==> config.mk <==
export PLATFORM = ihp-sg13g2
export DESIGN_NAME = lsu_aligned_flat
export DESIGN_NICKNAME = d
export VERILOG_FILES = /design/src/rtl/lsu_aligned_if.sv /design/src/rtl/lsu_aligned.sv /design/src/flat_wrapper.sv
export SDC_FILE = /design/constraint.sdc
export NUM_CORES = 1
export LEC_CHECK = 0
export BUFFER_PORTS_ARGS = -buffer_cell sg13g2_buf_4
export CORE_ASPECT_RATIO = 0.5
export CORE_MARGIN = 25
export CORE_UTILIZATION = 56
export DETAILED_ROUTE_END_ITERATION = 8
export GPL_ROUTABILITY_DRIVEN = 0
export PLACE_DENSITY = 0.86
export SLEW_MARGIN = 20
export SYNTH_ARGS = -nofsm -noshare
export SYNTH_HDL_FRONTEND = slang
export SYNTH_SLANG_ARGS = --single-unit
==> constraint.sdc <==
create_clock -name clk -period 2.2 [get_ports clk]
set_clock_uncertainty 0.1 [all_clocks]
set_input_delay 0 -clock clk [delete_from_list [all_inputs] [get_ports clk]]
set_output_delay 0 -clock clk [all_outputs]
set_load 0.05 [all_outputs]
==> src/rtl/lsu_aligned_if.sv <==
// lsu_aligned_if: wishbone data bus between the load/store unit and memory
interface wishbone #(
  parameter int XLEN = 32
);
  logic [XLEN-1:0] ADR;
  logic [XLEN-1:0] DAT_W;
  logic [XLEN-1:0] DAT_R;
  logic [XLEN/8-1:0] SEL;
  logic WE;
  logic STB;
  logic ACK;
  modport MASTER (output ADR, DAT_W, SEL, WE, STB, input DAT_R, ACK);
  modport SLAVE (input ADR, DAT_W, SEL, WE, STB, output DAT_R, ACK);
endinterface

==> src/rtl/lsu_aligned.sv <==
// lsu_aligned: wishbone load/store unit with lane placement, alignment/legality checks and bus timeout
module lsu_aligned #(
  parameter int XLEN = 32,
  parameter int TIMEOUT = 255
) (
  input  logic            clk,
  input  logic            rst,
  input  logic            ieu_we,
  input  logic            ieu_re,
  input  logic [2:0]      funct3,
  input  logic [XLEN-1:0] ieu_reg,
  input  logic [XLEN-1:0] ieu_result,
  output logic            stalled,
  output logic [XLEN-1:0] rd_data,
  output logic            rd_valid,
  output logic            misaligned,
  output logic            illegal,
  output logic            bus_timeout,
  wishbone.MASTER         mm_bus
);
  localparam int NB = XLEN / 8;
  localparam int OW = $clog2(NB);
  localparam int CW = TIMEOUT > 1 ? $clog2(TIMEOUT) : 1;
  typedef enum logic [1:0] {IDLE, BUS, RESP} state_t;
  state_t state, nxt;
  logic [XLEN-1:0] adr, dat_w, sh, t, ext;
  logic signed [XLEN-1:0] ts;
  logic [NB-1:0] sel, bm;
  logic [OW-1:0] off, off_q, lm;
  logic [1:0] sz, sz_q;
  logic [CW-1:0] cnt;
  logic [6:0] sa;
  logic we_q, uns_q, req, bad, mis, go, expire;
  always_comb begin
    req = ieu_re | ieu_we;
    sz = funct3[1:0];
    off = ieu_result[OW-1:0];
    bad = funct3 == 3'b111 || (funct3[2] && ieu_we) ||
          (XLEN == 32 && (funct3 == 3'b011 || funct3 == 3'b110));
    lm = ~({OW{1'b1}} << sz);
    bm = ~({NB{1'b1}} << (4'd1 << sz));
    mis = (off & lm) != '0;
    go = req && !bad && !mis;
    expire = TIMEOUT != 0 && cnt == CW'(TIMEOUT - 1);
    // left-justify the loaded field, then shift back down to sign- or zero-extend it
    sh = mm_bus.DAT_R >> {off_q, 3'b000};
    sa = 7'(XLEN) - (7'd8 << sz_q);
    t = sh << sa;
    ts = $signed(t) >>> sa;
    ext = uns_q ? t >> sa : ts;
    nxt = state == IDLE ? (go ? BUS : IDLE) :
          state == BUS ? (mm_bus.ACK || expire ? RESP : BUS) : IDLE;
    stalled = !rst && (state == BUS || (state == IDLE && go));
  end
  always_ff @(posedge clk) begin
    if (rst) begin
      state <= IDLE;
      adr <= '0;
      dat_w <= '0;
      sel <= '0;
      we_q <= 1'b0;
      sz_q <= '0;
      uns_q <= 1'b0;
      off_q <= '0;
      cnt <= '0;
      rd_data <= '0;
      rd_valid <= 1'b0;
      bus_timeout <= 1'b0;
      misaligned <= 1'b0;
      illegal <= 1'b0;
    end else begin
      state <= nxt;
      rd_valid <= 1'b0;
      bus_timeout <= 1'b0;
      misaligned <= state == IDLE && req && !bad && mis;
      illegal <= state == IDLE && req && bad;
      cnt <= state == BUS ? cnt + 1'b1 : '0;
      if (state == IDLE && go) begin
        adr <= {ieu_result[XLEN-1:OW], {OW{1'b0}}};
        dat_w <= ieu_reg << {off, 3'b000};
        sel <= bm << off;
        we_q <= ieu_we;
        sz_q <= sz;
        uns_q <= funct3[2];
        off_q <= off;
      end
      if (state == BUS) begin
        if (mm_bus.ACK) begin
          if (!we_q) rd_data <= ext;
          rd_valid <= !we_q;
        end else if (expire) begin
          rd_data <= '0;
          bus_timeout <= 1'b1;
        end
      end
    end
  end
  assign mm_bus.ADR = adr;
  assign mm_bus.DAT_W = dat_w;
  assign mm_bus.SEL = sel;
  assign mm_bus.WE = we_q;
  assign mm_bus.STB = state == BUS;
endmodule

==> src/flat_wrapper.sv <==
// flat-port wrapper written by rule: the top's interface ports become plain ports
module lsu_aligned_flat 
#(
  parameter int XLEN = 32,
  parameter int TIMEOUT = 255
)
  (clk, rst, ieu_we, ieu_re, funct3, ieu_reg, ieu_result, stalled, rd_data, rd_valid, misaligned, illegal, bus_timeout, mm_bus_ADR, mm_bus_DAT_W, mm_bus_SEL, mm_bus_WE, mm_bus_STB, mm_bus_DAT_R, mm_bus_ACK);
  wishbone #(.XLEN(XLEN)) mm_bus_i ();
  input  logic clk;
  input  logic rst;
  input  logic ieu_we;
  input  logic ieu_re;
  input  logic [2:0] funct3;
  input  logic [XLEN-1:0] ieu_reg;
  input  logic [XLEN-1:0] ieu_result;
  output logic stalled;
  output logic [XLEN-1:0] rd_data;
  output logic rd_valid;
  output logic misaligned;
  output logic illegal;
  output logic bus_timeout;
  output wire logic [$bits(mm_bus_i.ADR)-1:0] mm_bus_ADR;
  output wire logic [$bits(mm_bus_i.DAT_W)-1:0] mm_bus_DAT_W;
  output wire logic [$bits(mm_bus_i.SEL)-1:0] mm_bus_SEL;
  output wire logic [$bits(mm_bus_i.WE)-1:0] mm_bus_WE;
  output wire logic [$bits(mm_bus_i.STB)-1:0] mm_bus_STB;
  input wire logic [$bits(mm_bus_i.DAT_R)-1:0] mm_bus_DAT_R;
  input wire logic [$bits(mm_bus_i.ACK)-1:0] mm_bus_ACK;
  assign mm_bus_ADR = mm_bus_i.ADR;
  assign mm_bus_DAT_W = mm_bus_i.DAT_W;
  assign mm_bus_SEL = mm_bus_i.SEL;
  assign mm_bus_WE = mm_bus_i.WE;
  assign mm_bus_STB = mm_bus_i.STB;
  assign mm_bus_i.DAT_R = mm_bus_DAT_R;
  assign mm_bus_i.ACK = mm_bus_ACK;
  lsu_aligned #(.XLEN(XLEN), .TIMEOUT(TIMEOUT)) u_core (.clk(clk), .rst(rst), .ieu_we(ieu_we), .ieu_re(ieu_re), .funct3(funct3), .ieu_reg(ieu_reg), .ieu_result(ieu_result), .stalled(stalled), .rd_data(rd_data), .rd_valid(rd_valid), .misaligned(misaligned), .illegal(illegal), .bus_timeout(bus_timeout), .mm_bus(mm_bus_i));
endmodule
==> flow_summary.json, run 1 <==
{
  "ys.flop_type": "dfrbpq_1",
  "synth_area_sq_um": 11000,
  "ys_seq_area_share_pct": 52.3,
  "cts.repair.resized": 0,
  "ctsHtreeMaxLevel": 5,
  "dp_hpwl_mm": 23.9,
  "start_util_pct": 59.1,
  "chipHeight_um": 149,
  "clock-sinks": 118,
  "hold_buffers": 122,
  "syn_inst": 673,
  "yosysWarnings": 1,
  "outcome": "stopped before the end",
  "cts_root_buffer": "buf_8",
  "ios": 211,
  "post-cts-setup-buffer-count": 0,
  "synth_seq_cells": 118,
  "last-stage-reached": "clock tree synthesis (4_1_cts)",
  "error": "[ERROR DPL-0033] detailed placement checks failed during check placement.",
  "placed_cell_area_sq_um": 14800,
  "avgSynthCellArea_sq_um": 16.4,
  "portBuffers": 208,
  "rows": 25,
  "ys_types": 35,
  "dieWidth_um": 249,
  "cts_buffers": 49,
  "cts_buffer_depth": 3
}
## Yosys cell counts (all sizes together) (14+ instances only)
| library cell | count | area [sq um] |
|---|---|---|
| dfrbpq | 118 | 5780 |
| nor2 | 27 | 200 |
| o21ai | 40 | 363 |
| buf | 58 | 590 |
| nand2b | 15 | 136 |
| nand2 | 154 | 1120 |
| mux2 | 32 | 581 |
| nor3 | 15 | 143 |
| a22oi | 21 | 228 |
| a21oi | 75 | 686 |
| nand3 | 35 | 318 |
| inv | 14 | 76.2 |
## cells by family after synthesis
logic type / after synthesis / synth area share [%]
xor gates and xnor gates: 7 / 0.920
muxes: 33 / 5.60
AOI/OAI and AO/OA: 148 / 13.1
buffers and inverters: 72 / 6.03
DFF: 118 / 52.3
other: 2 / 0.131
and+or+nand+nor: 293 / 21.9
## stage by stage
| stage | setup WS [ps] | instances |
|---|---|---|
| after detailed placement | 665 | 1001 |
| after global placement | 726 | 1001 |
| after floorplan | 931 | 791 |
==> run 2, diff against run 1 <==
--- a/config.mk
+++ b/config.mk
@@ -6,12 +6,11 @@
 export NUM_CORES = 1
 export LEC_CHECK = 0
 export BUFFER_PORTS_ARGS = -buffer_cell sg13g2_buf_4
-export CORE_ASPECT_RATIO = 0.5
 export CORE_MARGIN = 25
-export CORE_UTILIZATION = 56
+export CORE_UTILIZATION = 40
 export DETAILED_ROUTE_END_ITERATION = 8
 export GPL_ROUTABILITY_DRIVEN = 0
-export PLACE_DENSITY = 0.86
+export PLACE_DENSITY_LB_ADDON = 0.15
 export SLEW_MARGIN = 20
 export SYNTH_ARGS = -nofsm -noshare
 export SYNTH_HDL_FRONTEND = slang
==> run 2 against run 1 <==
The flow now finishes, with violations (max-fanout violations). Synthesized cell count unchanged. Synthesized area unchanged.
==> flow_summary.json, run 2 <==
{
  "slew_violations": 0,
  "first_global_vias": 6714,
  "rows": 43,
  "drc": 0,
  "clock-sinks": 118,
  "ys.flop_type": "dfrbpq_1",
  "r2r-end": "u_core.rd_data[0]",
  "yosysTopAreaCellShare_pct": 52.3,
  "period_share_pct": 95.1,
  "worst_slew_pin_slew_ps": 572,
  "place_inst": 1005,
  "route.antenna.remaining_nets": 0,
  "grtUsagemetal4_pct": 0,
  "avgSynthCellArea_sq_um": 16.4,
  "rsz0062_at_grt": "false",
  "die_area_sq_um": 46700,
  "grt-busiest-layer": "Metal2",
  "overflow": 0,
  "ys_types": 35,
  "fin_cells": 1195,
  "gr-usage-all-layers_pct": 8.98,
  "tritoncts": "done",
  "drive_above_1_share_pct": 22.3,
  "vias": 6167,
  "use_metal3_pct": 14.3,
  "first_pass_iters": 4,
  "power_switching_mw": 1.34,
  "worstSetupEndpointType": "register",
  "cpPeakStageDelay_ps": 420,
  "start_util_pct": 41.0,
  "post_drt_wl_per_cell_um": 26.6,
  "portBuffers": 208,
  "seq_power_share_pct": 44.0,
  "nWellTaps": 0,
  "cellPowerDensity_nw_per_um2": 377,
  "synth_area_sq_um": 11000,
  "chipHeight_um": 216,
  "worst_hold_slack_ps": 21.2,
  "min_to": "u_core.rd_data[8]",
  "pwr-share-clk_pct": 43.2,
  "crit_chain": "buf_1, buf_2, buf_2, nand2_1, nand3_1, dlygate4sd3_1, nand3_1, dlygate4sd3_1, o21ai_1",
  "clk_latency_ps": 360,
  "hold_viol_final": 0,
  "fin_tns_setup_ps": 0,
  "power.leakage_nw": 699,
  "cp_max_fo": 8,
  "slew_headroom_pct": 77.2,
  "p_comb_share_pct": 12.8,
  "min-delay-start": "mm_bus_DAT_R[8]",
  "swShare_pct": 19.3,
  "cp-start-kind": "register",
  "ios": 211,
  "drt_iter0_drc": 317,
  "post-route-util_pct": 68.8,
  "antenna_cells": 0,
  "maxCapViolations": 0,
  "rrSetupSlack_ps": 110,
  "placed_cell_area_sq_um": 14800,
  "wirelength_mm": 31.8,
  "coreArea_sq_um": 26900,
  "failed_checks": "max-fanout violations",
  "netlist_top_cells_count": "nand2_1 (154), dfrbpq_1 (118), a21oi_1 (74)",
  "worstPathRequired_ps": 2320,
  "layout_common_cells": "buf_4 (208), nand2_1 (154), dlygate4sd3_1 (131)",
  "fin_nets": 1291,
  "p_int_mw": 5.63,
  "hold_depth": 6,
  "cts_buffer_depth": 3,
  "path_clk_slew_ps": 20,
  "dp_hpwl_mm": 23.6,
  "cts_root_buffer": "buf_8",
  "min_period_ps": 2090,
  "arrival_ps": 2210,
  "synth.most_common_cell": "nand2_1",
  "synth_top_area_cell": "dfrbpq_1",
  "finalSetupViolations": 0,
  "ctsHtreeMaxLevel": 5,
  "yosys-top-cells-area": "dfrbpq_1 (52%), nand2_1 (10%), a21oi_1 (6.1%)",
  "n_fill_cell": 1273,
  "ff2ff_path_depth": 9,
  "ir_worst_vdd_mv": 9.45,
  "final_common_cell": "buf_4",
  "routed_via_density": 5.16,
  "antenna_found_initial": 0,
  "cpMaxStageDelayCell": "dlygate4sd3_1",
  "final_area_sq_um": 18500,
  "cts_buffers": 49,
  "use_metal2_pct": 22.5,
  "area_growth_pct": 67.7,
  "fmax_mhz": 478,
  "yosysWarnings": 1,
  "drv_fanout": 1,
  "crit_type": "reg -> reg",
  "ys_seq_area_share_pct": 52.3,
  "grt_pass1_wl_mm": 48.0,
  "outcome": "finished, violations left",
  "r2r-start": "u_core.off_q[0]",
  "synth_seq_cells": 118,
  "grt_max_degree": 17,
  "syn_inst": 673,
  "hold_class": "in -> reg",
  "dieWidth_um": 216
}
-- run 2: layout make-up --
type	instances	area (sq um)	area share [%]
multi-input combinational	481	4600	24.8
sequential	118	5780	31.2
tie	120	871	4.70
timing repair buffer	403	5640	30.5
clock buffer	49	1500	8.12
clock inverter	10	54.4	0.294
inverter	14	76.2	0.411
-- run 2: layer usage --
| metal | routed length (um) | share of wire, % |
|---|---|---|
| Metal5 | 0 | 0 |
| Metal4 | 389 | 1.2 |
| Metal3 | 14200 | 45 |
| Metal2 | 17200 | 54 |
-- run 2: stage by stage --
step	worst slack [ps]	power [mW]
floorplan	931	3.51
global placement	694	3.80
detailed placement	667	3.81
CTS	55.2	7.01
global route	7.72	7.22
finish	109	6.97
-- run 2: how the worst max path moves through the flow --
stage | from | to | slack (ps) | cells past startpoint
after global placement | u_core.cnt[0] | u_core.rd_data[22] | 690 | 7
after CTS | u_core.off_q[0] | u_core.rd_data[0] | 60 | 9
after detailed placement | u_core.state[0] | u_core.mm_bus.ADR[29] | 670 | 7
final | u_core.off_q[0] | u_core.rd_data[0] | 110 | 9
after floorplan | u_core.state[1] | u_core.rd_data[30] | 930 | 7
after global routing | u_core.off_q[0] | u_core.rd_data[0] | 8 | 9
-- run 2: power groups by stage --
stage / logic [mW] / registers [mW] / clock network [mW]
3_3_place_gp: 0.716 / 3.09 / 0
2_1_floorplan: 0.296 / 3.21 / 0
3_5_place_dp: 0.718 / 3.09 / 0
6_report: 0.894 / 3.07 / 3.02
4_1_cts: 0.884 / 3.07 / 3.06
5_1_grt: 0.960 / 3.07 / 3.19
-- run 2: worst max-delay path: cells and delay by family, from the launching register on --
kind                   cells  cell delay, ps
AO/OA/AOI/OAI              1             120
buffers and inverters      5            1270
flip-flops                 1             260
AND/OR/NAND/NOR            3             190
-- run 2: cell families (layout without fill, tap and decap cells) --
kind of cell | after synthesis | count (layout) | share of synthesized area (%)
compound gates | 148 | 148 | 13.1
xor+xnor | 7 | 7 | 0.920
buf+inv | 72 | 476 | 6.03
flops | 118 | 118 | 52.3
mux | 33 | 33 | 5.60
other cells | 2 | 120 | 0.131
simple gates | 293 | 293 | 21.9
-- run 2: timing repair --
item,in CTS,in global routing
setup endpoints to repair,0,5
hold buffers,131,0
resized for setup,0,4
endpoints found under the hold margin,110,0
setup buffers,0,0
Note: power is estimated with default switching activity, not from simulation.
==> run 3, diff against run 2 <==
--- a/config.mk
+++ b/config.mk
@@ -6,6 +6,7 @@
 export NUM_CORES = 1
 export LEC_CHECK = 0
 export BUFFER_PORTS_ARGS = -buffer_cell sg13g2_buf_4
+export CORE_ASPECT_RATIO = 1.25
 export CORE_MARGIN = 25
 export CORE_UTILIZATION = 40
 export DETAILED_ROUTE_END_ITERATION = 8
==> run 3 against run 2 <==
Combinational power down 0.6%. Critical path type unchanged. Hold slack better by 19 ps. Largest cell class unchanged. Die area up 0.22%. Sequential cell count unchanged. Cell count down 0.67%. Design area down 0.88%. The flow still finishes with violations (max-fanout violations).
==> flow_summary.json, run 3 (same netlist as run 2, synthesis figures left out) <==
{
  "outcome": "finished, violations left",
  "failed_checks": "max-fanout violations",
  "p_total_mw": 6.98,
  "ctsHtreeMaxLevel": 5,
  "multi_input_area_sq_um": 4590,
  "layout_common_cells": "buf_4 (208), nand2_1 (154), dlygate4sd3_1 (121)",
  "ir_worst_vdd_mv": 8.25,
  "overflow": 0,
  "fin_tns_setup_ps": 0,
  "r2r-end": "u_core.rd_data[4]",
  "finalSetupViolations": 0,
  "worstPathRequired_ps": 2340,
  "power.leakage_nw": 700,
  "cellPowerDensity_nw_per_um2": 380,
  "start_util_pct": 41.2,
  "worstSetupEndpointType": "register",
  "drt_iter0_drc": 411,
  "place_inst": 1007,
  "chipHeight_um": 236,
  "post_drt_wl_per_cell_um": 27.4,
  "crit_start": "u_core.off_q[0]",
  "ios": 211,
  "final_common_cell": "buf_4",
  "hold_depth": 6,
  "p_int_mw": 5.62,
  "swShare_pct": 19.4,
  "rows": 48,
  "clk_latency_ps": 370,
  "clock-sinks": 118,
  "antenna_cells": 0,
  "pwr-share-clk_pct": 43.3,
  "gr-usage-all-layers_pct": 9.36,
  "hold_class": "in -> reg",
  "drc": 0,
  "min_period_ps": 2020,
  "crit_type": "reg -> reg",
  "placed_cell_area_sq_um": 14800,
  "fin_cells": 1187,
  "tritoncts": "done",
  "r2r-start": "u_core.off_q[0]",
  "post-route-util_pct": 68.5,
  "dp_hpwl_mm": 24.3,
  "cp-start-kind": "register",
  "wirelength_mm": 32.5,
  "ff2ff_path_depth": 9,
  "rrSetupSlack_ps": 180,
  "portBuffers": 208,
  "fmax_mhz": 496,
  "first_global_vias": 6565,
  "first_pass_iters": 4,
  "n_fill_cell": 1272,
  "die_area_sq_um": 46800,
  "rsz0062_at_grt": "false",
  "grt_pass1_wl_mm": 48.7,
  "nWellTaps": 0,
  "p_comb_share_pct": 12.8,
  "route.antenna.remaining_nets": 0,
  "drv_fanout": 1,
  "final_area_sq_um": 18400,
  "slew_headroom_pct": 79.1,
  "wl_metal4_um": 719,
  "cts_buffer_depth": 3,
  "drive_above_1_share_pct": 22.7,
  "cp_max_fo": 8,
  "cts_buffers": 49,
  "regArea_sq_um": 5780,
  "coreArea_sq_um": 26800,
  "pre_cts_ws_ps": 617,
  "routed_via_density": 5.24,
  "worst_slew_pin_slew_ps": 524,
  "drt-metal2-wl_mm": 17.6,
  "path_clk_slew_ps": 20,
  "dieWidth_um": 199,
  "worst_hold_slack_ps": 40.4,
  "hold_viol_final": 0,
  "timing.final.ws_setup_ps": 184,
  "seq_power_share_pct": 44.0,
  "vias": 6225,
  "power_switching_mw": 1.36,
  "arrival_ps": 2160,
  "highest_layer": "Metal5",
  "maxCapViolations": 0,
  "post-cts-setup-buffer-count": 0,
  "fin_nets": 1283,
  "area_growth_pct": 66.2,
  "antenna_found_initial": 0,
  "slew_violations": 0,
  "metal3_length_mm": 14.2,
  "cts_root_buffer": "buf_8",
  "period_share_pct": 91.7,
  "grt_max_degree": 17,
  "min-delay-start": "mm_bus_DAT_R[13]",
  "critPathCapture": "u_core.rd_data[4]"
}
## run 3: cell types whose count changed in the layout (fill, tap and decap cells not counted), sizes merged
cell / before / now
dlygate4sd3: 131 / 121
buf: 321 / 323
## run 3: worst min path at each step
| stage | to | slack [ps] |
|---|---|---|
| 2_1_floorplan | u_core.mm_bus.ADR[10] | 6 |
| 3_3_place_gp | u_core.mm_bus.ADR[22] | 60 |
| 3_5_place_dp | u_core.mm_bus.ADR[22] | 60 |
| 4_1_cts | u_core.rd_data[9] | 7 |
| 5_1_grt | u_core.rd_data[9] | 40 |
| 6_report | u_core.rd_data[13] | 40 |
## run 3: power groups by stage
stage	sequential, mW	clock, mW	combinational, mW
3_5_place_dp	3.09	0	0.724
4_1_cts	3.07	3.05	0.878
6_report	3.07	3.02	0.889
3_3_place_gp	3.09	0	0.722
2_1_floorplan	3.21	0	0.296
5_1_grt	3.07	3.17	0.954
## run 3: worst max-delay path, cell delays in order, from the launching register on
cell	delay (ps)
dfrbpq_1	250
buf_2	180
buf_2	150
buf_2	140
nand2_1	60
nand3_1	50
dlygate4sd3_1	370
nand3_1	80
dlygate4sd3_1	430
o21ai_1	80
## run 3: what timing repair did
| action | in CTS | in global routing |
|---|---|---|
| hold endpoints to repair | 108 | 0 |
| gates resized for setup | 0 | 3 |
| hold buffers | 121 | 0 |
| setup endpoints to repair | 0 | 1 |
## run 3: per-layer routing
metal / vias up / global-route usage, %
Metal5: - / 0
Metal4: 2 / 0.266
Metal3: 115 / 14.3
Metal2: 2808 / 24.0
Metal1: 3300 / -
## run 3: area by class of cell
type	instances	share of cell area, %
repair buffers	395	29.9
clock inverters	10	0.296
multi-input cells	481	25.0
inverters	14	0.415
flip-flops and latches	118	31.5
tie cells	120	4.74
clock buffers	49	8.19
==> run 4, diff against run 3 <==
--- a/config.mk
+++ b/config.mk
@@ -8,7 +8,7 @@
 export BUFFER_PORTS_ARGS = -buffer_cell sg13g2_buf_4
 export CORE_ASPECT_RATIO = 1.25
 export CORE_MARGIN = 25
-export CORE_UTILIZATION = 40
+export CORE_UTILIZATION = 55
 export DETAILED_ROUTE_END_ITERATION = 8
 export GPL_ROUTABILITY_DRIVEN = 0
 export PLACE_DENSITY_LB_ADDON = 0.15
==> constraint.sdc (replaced) <==
create_clock -name clk -period 2.2 [get_ports clk]
set_clock_uncertainty 0.1 [all_clocks]
set_input_delay 0.22 -clock clk [delete_from_list [all_inputs] [get_ports clk]]
set_output_delay 0.22 -clock clk [all_outputs]
set_load 0.05 [all_outputs]
==> run 4 against run 3 <==
The flow still finishes with violations (max-fanout violations). First-iteration DRC count is 45% higher. Design area down 6.3%. Global-route usage up 3.2 points. Cell count shrank 6.1%. Hold slack gained 6.6 ps. Sequential share of layout area grew 2.1 points. Core utilization grew 20 points. Maximum frequency is 0.55% lower. Worst setup slack lost 11 ps. Sequential cell count unchanged. Critical path type is now in -> reg. Critical endpoint is now u_core.mm_bus.ADR[26].
==> flow_summary.json, run 4 (same netlist as run 2, synthesis figures left out) <==
{
  "routed_via_density": 6.01,
  "worst_slew_pin_slew_ps": 391,
  "grt_max_degree": 17,
  "cp_max_fo": 8,
  "path_buf_inv": 5,
  "power.leakage_nw": 337,
  "dieWidth_um": 177,
  "pwr-share-clk_pct": 43.9,
  "route.antenna.remaining_nets": 0,
  "slew_headroom_pct": 84.4,
  "crit_chain": "dlygate4sd3_1, buf_4, a221oi_1, or2_1, and2_1, buf_1, buf_1, nand2_1, a21oi_1, dlygate4sd3_1",
  "hold_class": "in -> reg",
  "post-cts-setup-buffer-count": 0,
  "first_pass_iters": 5,
  "antenna_cells": 0,
  "nWellTaps": 0,
  "worstPathRequired_ps": 2350,
  "seq_power_share_pct": 44.4,
  "rows": 41,
  "layout_common_cells": "buf_4 (208), nand2_1 (154), dfrbpq_1 (118), tiehi (118), a21oi_1 (74)",
  "period_share_pct": 92.2,
  "cts_buffers": 49,
  "first_global_vias": 6669,
  "ir_worst_vdd_mv": 13.0,
  "finalSetupViolations": 0,
  "area_growth_pct": 55.8,
  "start_util_pct": 56.5,
  "path_clk_slew_ps": 20,
  "swShare_pct": 20.0,
  "chipHeight_um": 208,
  "fin_nets": 1211,
  "tritoncts": "done",
  "coreArea_sq_um": 19600,
  "clock-sinks": 118,
  "rsz0062_at_grt": "false",
  "final_common_cell": "buf_4",
  "p_int_mw": 5.54,
  "dp_hpwl_mm": 24.2,
  "rrSetupSlack_ps": 400,
  "cts.repair.resized": 0,
  "drive_above_1_share_pct": 23.4,
  "clk_latency_ps": 370,
  "drt_iter0_drc": 594,
  "cpPeakStageDelay_ps": 390,
  "fin_tns_setup_ps": 0,
  "n_fill_cell": 558,
  "ctsHtreeMaxLevel": 5,
  "die_area_sq_um": 36800,
  "cts_root_buffer": "buf_8",
  "place_inst": 1003,
  "drv_fanout": 1,
  "min_period_ps": 2030,
  "vias": 6704,
  "maxCapViolations": 0,
  "crit_type": "in -> reg",
  "wirelength_mm": 34.4,
  "hold_viol_final": 0,
  "arrival_ps": 2180,
  "cp-start-kind": "input port",
  "portBuffers": 208,
  "worstSetupEndpointType": "register",
  "cts_buffer_depth": 3,
  "crit_family": "buffers and inverters",
  "antenna_found_initial": 0,
  "cellPowerDensity_nw_per_um2": 402,
  "grt_pass1_wl_mm": 51.2,
  "slew_violations": 0,
  "ios": 211,
  "fmax_mhz": 493,
  "p_comb_share_pct": 11.7,
  "fin_cells": 1115,
  "cpMaxStageDelayCell": "dlygate4sd3_1",
  "overflow": 0,
  "gr-usage-all-layers_pct": 12.6,
  "outcome": "finished, violations left",
  "drc": 0,
  "failed_checks": "max-fanout violations",
  "post_drt_wl_per_cell_um": 30.9,
  "power_switching_mw": 1.39
}
## run 4: cell types whose count changed in the layout (fill, tap and decap cells not counted), sizes merged
| cell | delta |
|---|---|
| dlygate4sd3 | -68 |
| buf | -4 |
## run 4: metal layers
layer	wire, um	GRT usage, %	vias to the layer above
Metal4	2960	1.88	2
Metal1	-	-	3169
Metal3	13700	17.0	346
Metal5	6	0	-
Metal2	17800	33.6	3187
## run 4: worst paths after layout
| check | cells past startpoint | start | to |
|---|---|---|---|
| worst max-delay path | 10 | funct3[0] | u_core.mm_bus.ADR[26] |
| worst min register to register | 2 | u_core.mm_bus.DAT_W[13] | u_core.mm_bus.DAT_W[13] |
| worst max register to register | 7 | u_core.state[0] | u_core.mm_bus.ADR[26] |
| worst min-delay path | 3 | mm_bus_DAT_R[28] | u_core.rd_data[28] |
## run 4: through the flow
step                      utilization (%)  hold slack, ps  power [mW]  setup slack (ps)  area, sq um
final                                88.0            47.0        6.92               173        17200
after global routing                 88.0            18.6        7.11              81.8        17200
after CTS                            88.0            3.80        6.89               292        17200
after detailed placement             75.6             185        3.81               502        14800
after global placement               75.6             176        3.79               578        14800
after floorplan                         -             195        3.51               650        11900
## run 4: worst min-delay path, delay by kind of cell
family | cells | cell delay, ps
compound gates | 2 | 180
buf+inv | 1 | 70
## run 4: power by group through the flow
stage	combinational, mW	clock [mW]	sequential, mW
after detailed placement	0.718	0	3.09
after global placement	0.703	0	3.09
after CTS	0.784	3.04	3.07
after floorplan	0.296	0	3.21
after global routing	0.864	3.17	3.08
final	0.811	3.04	3.07
## run 4: repair_timing
item	CTS	global route
hold buffers	53	0
setup endpoints to repair	0	0
hold endpoints to repair	56	0
## run 4: area by class of cell
type                            instances  area (sq um)  share of cell area, %
Inverter                               14          76.2                  0.443
Multi-Input combinational cell        481          4590                   26.7
Clock inverter                         10          54.4                  0.316
Sequential cell                       118          5780                   33.6
Tie cell                              120           871                   5.06
Timing Repair Buffer                  323          4330                   25.2
Clock buffer                           49          1500                   8.74
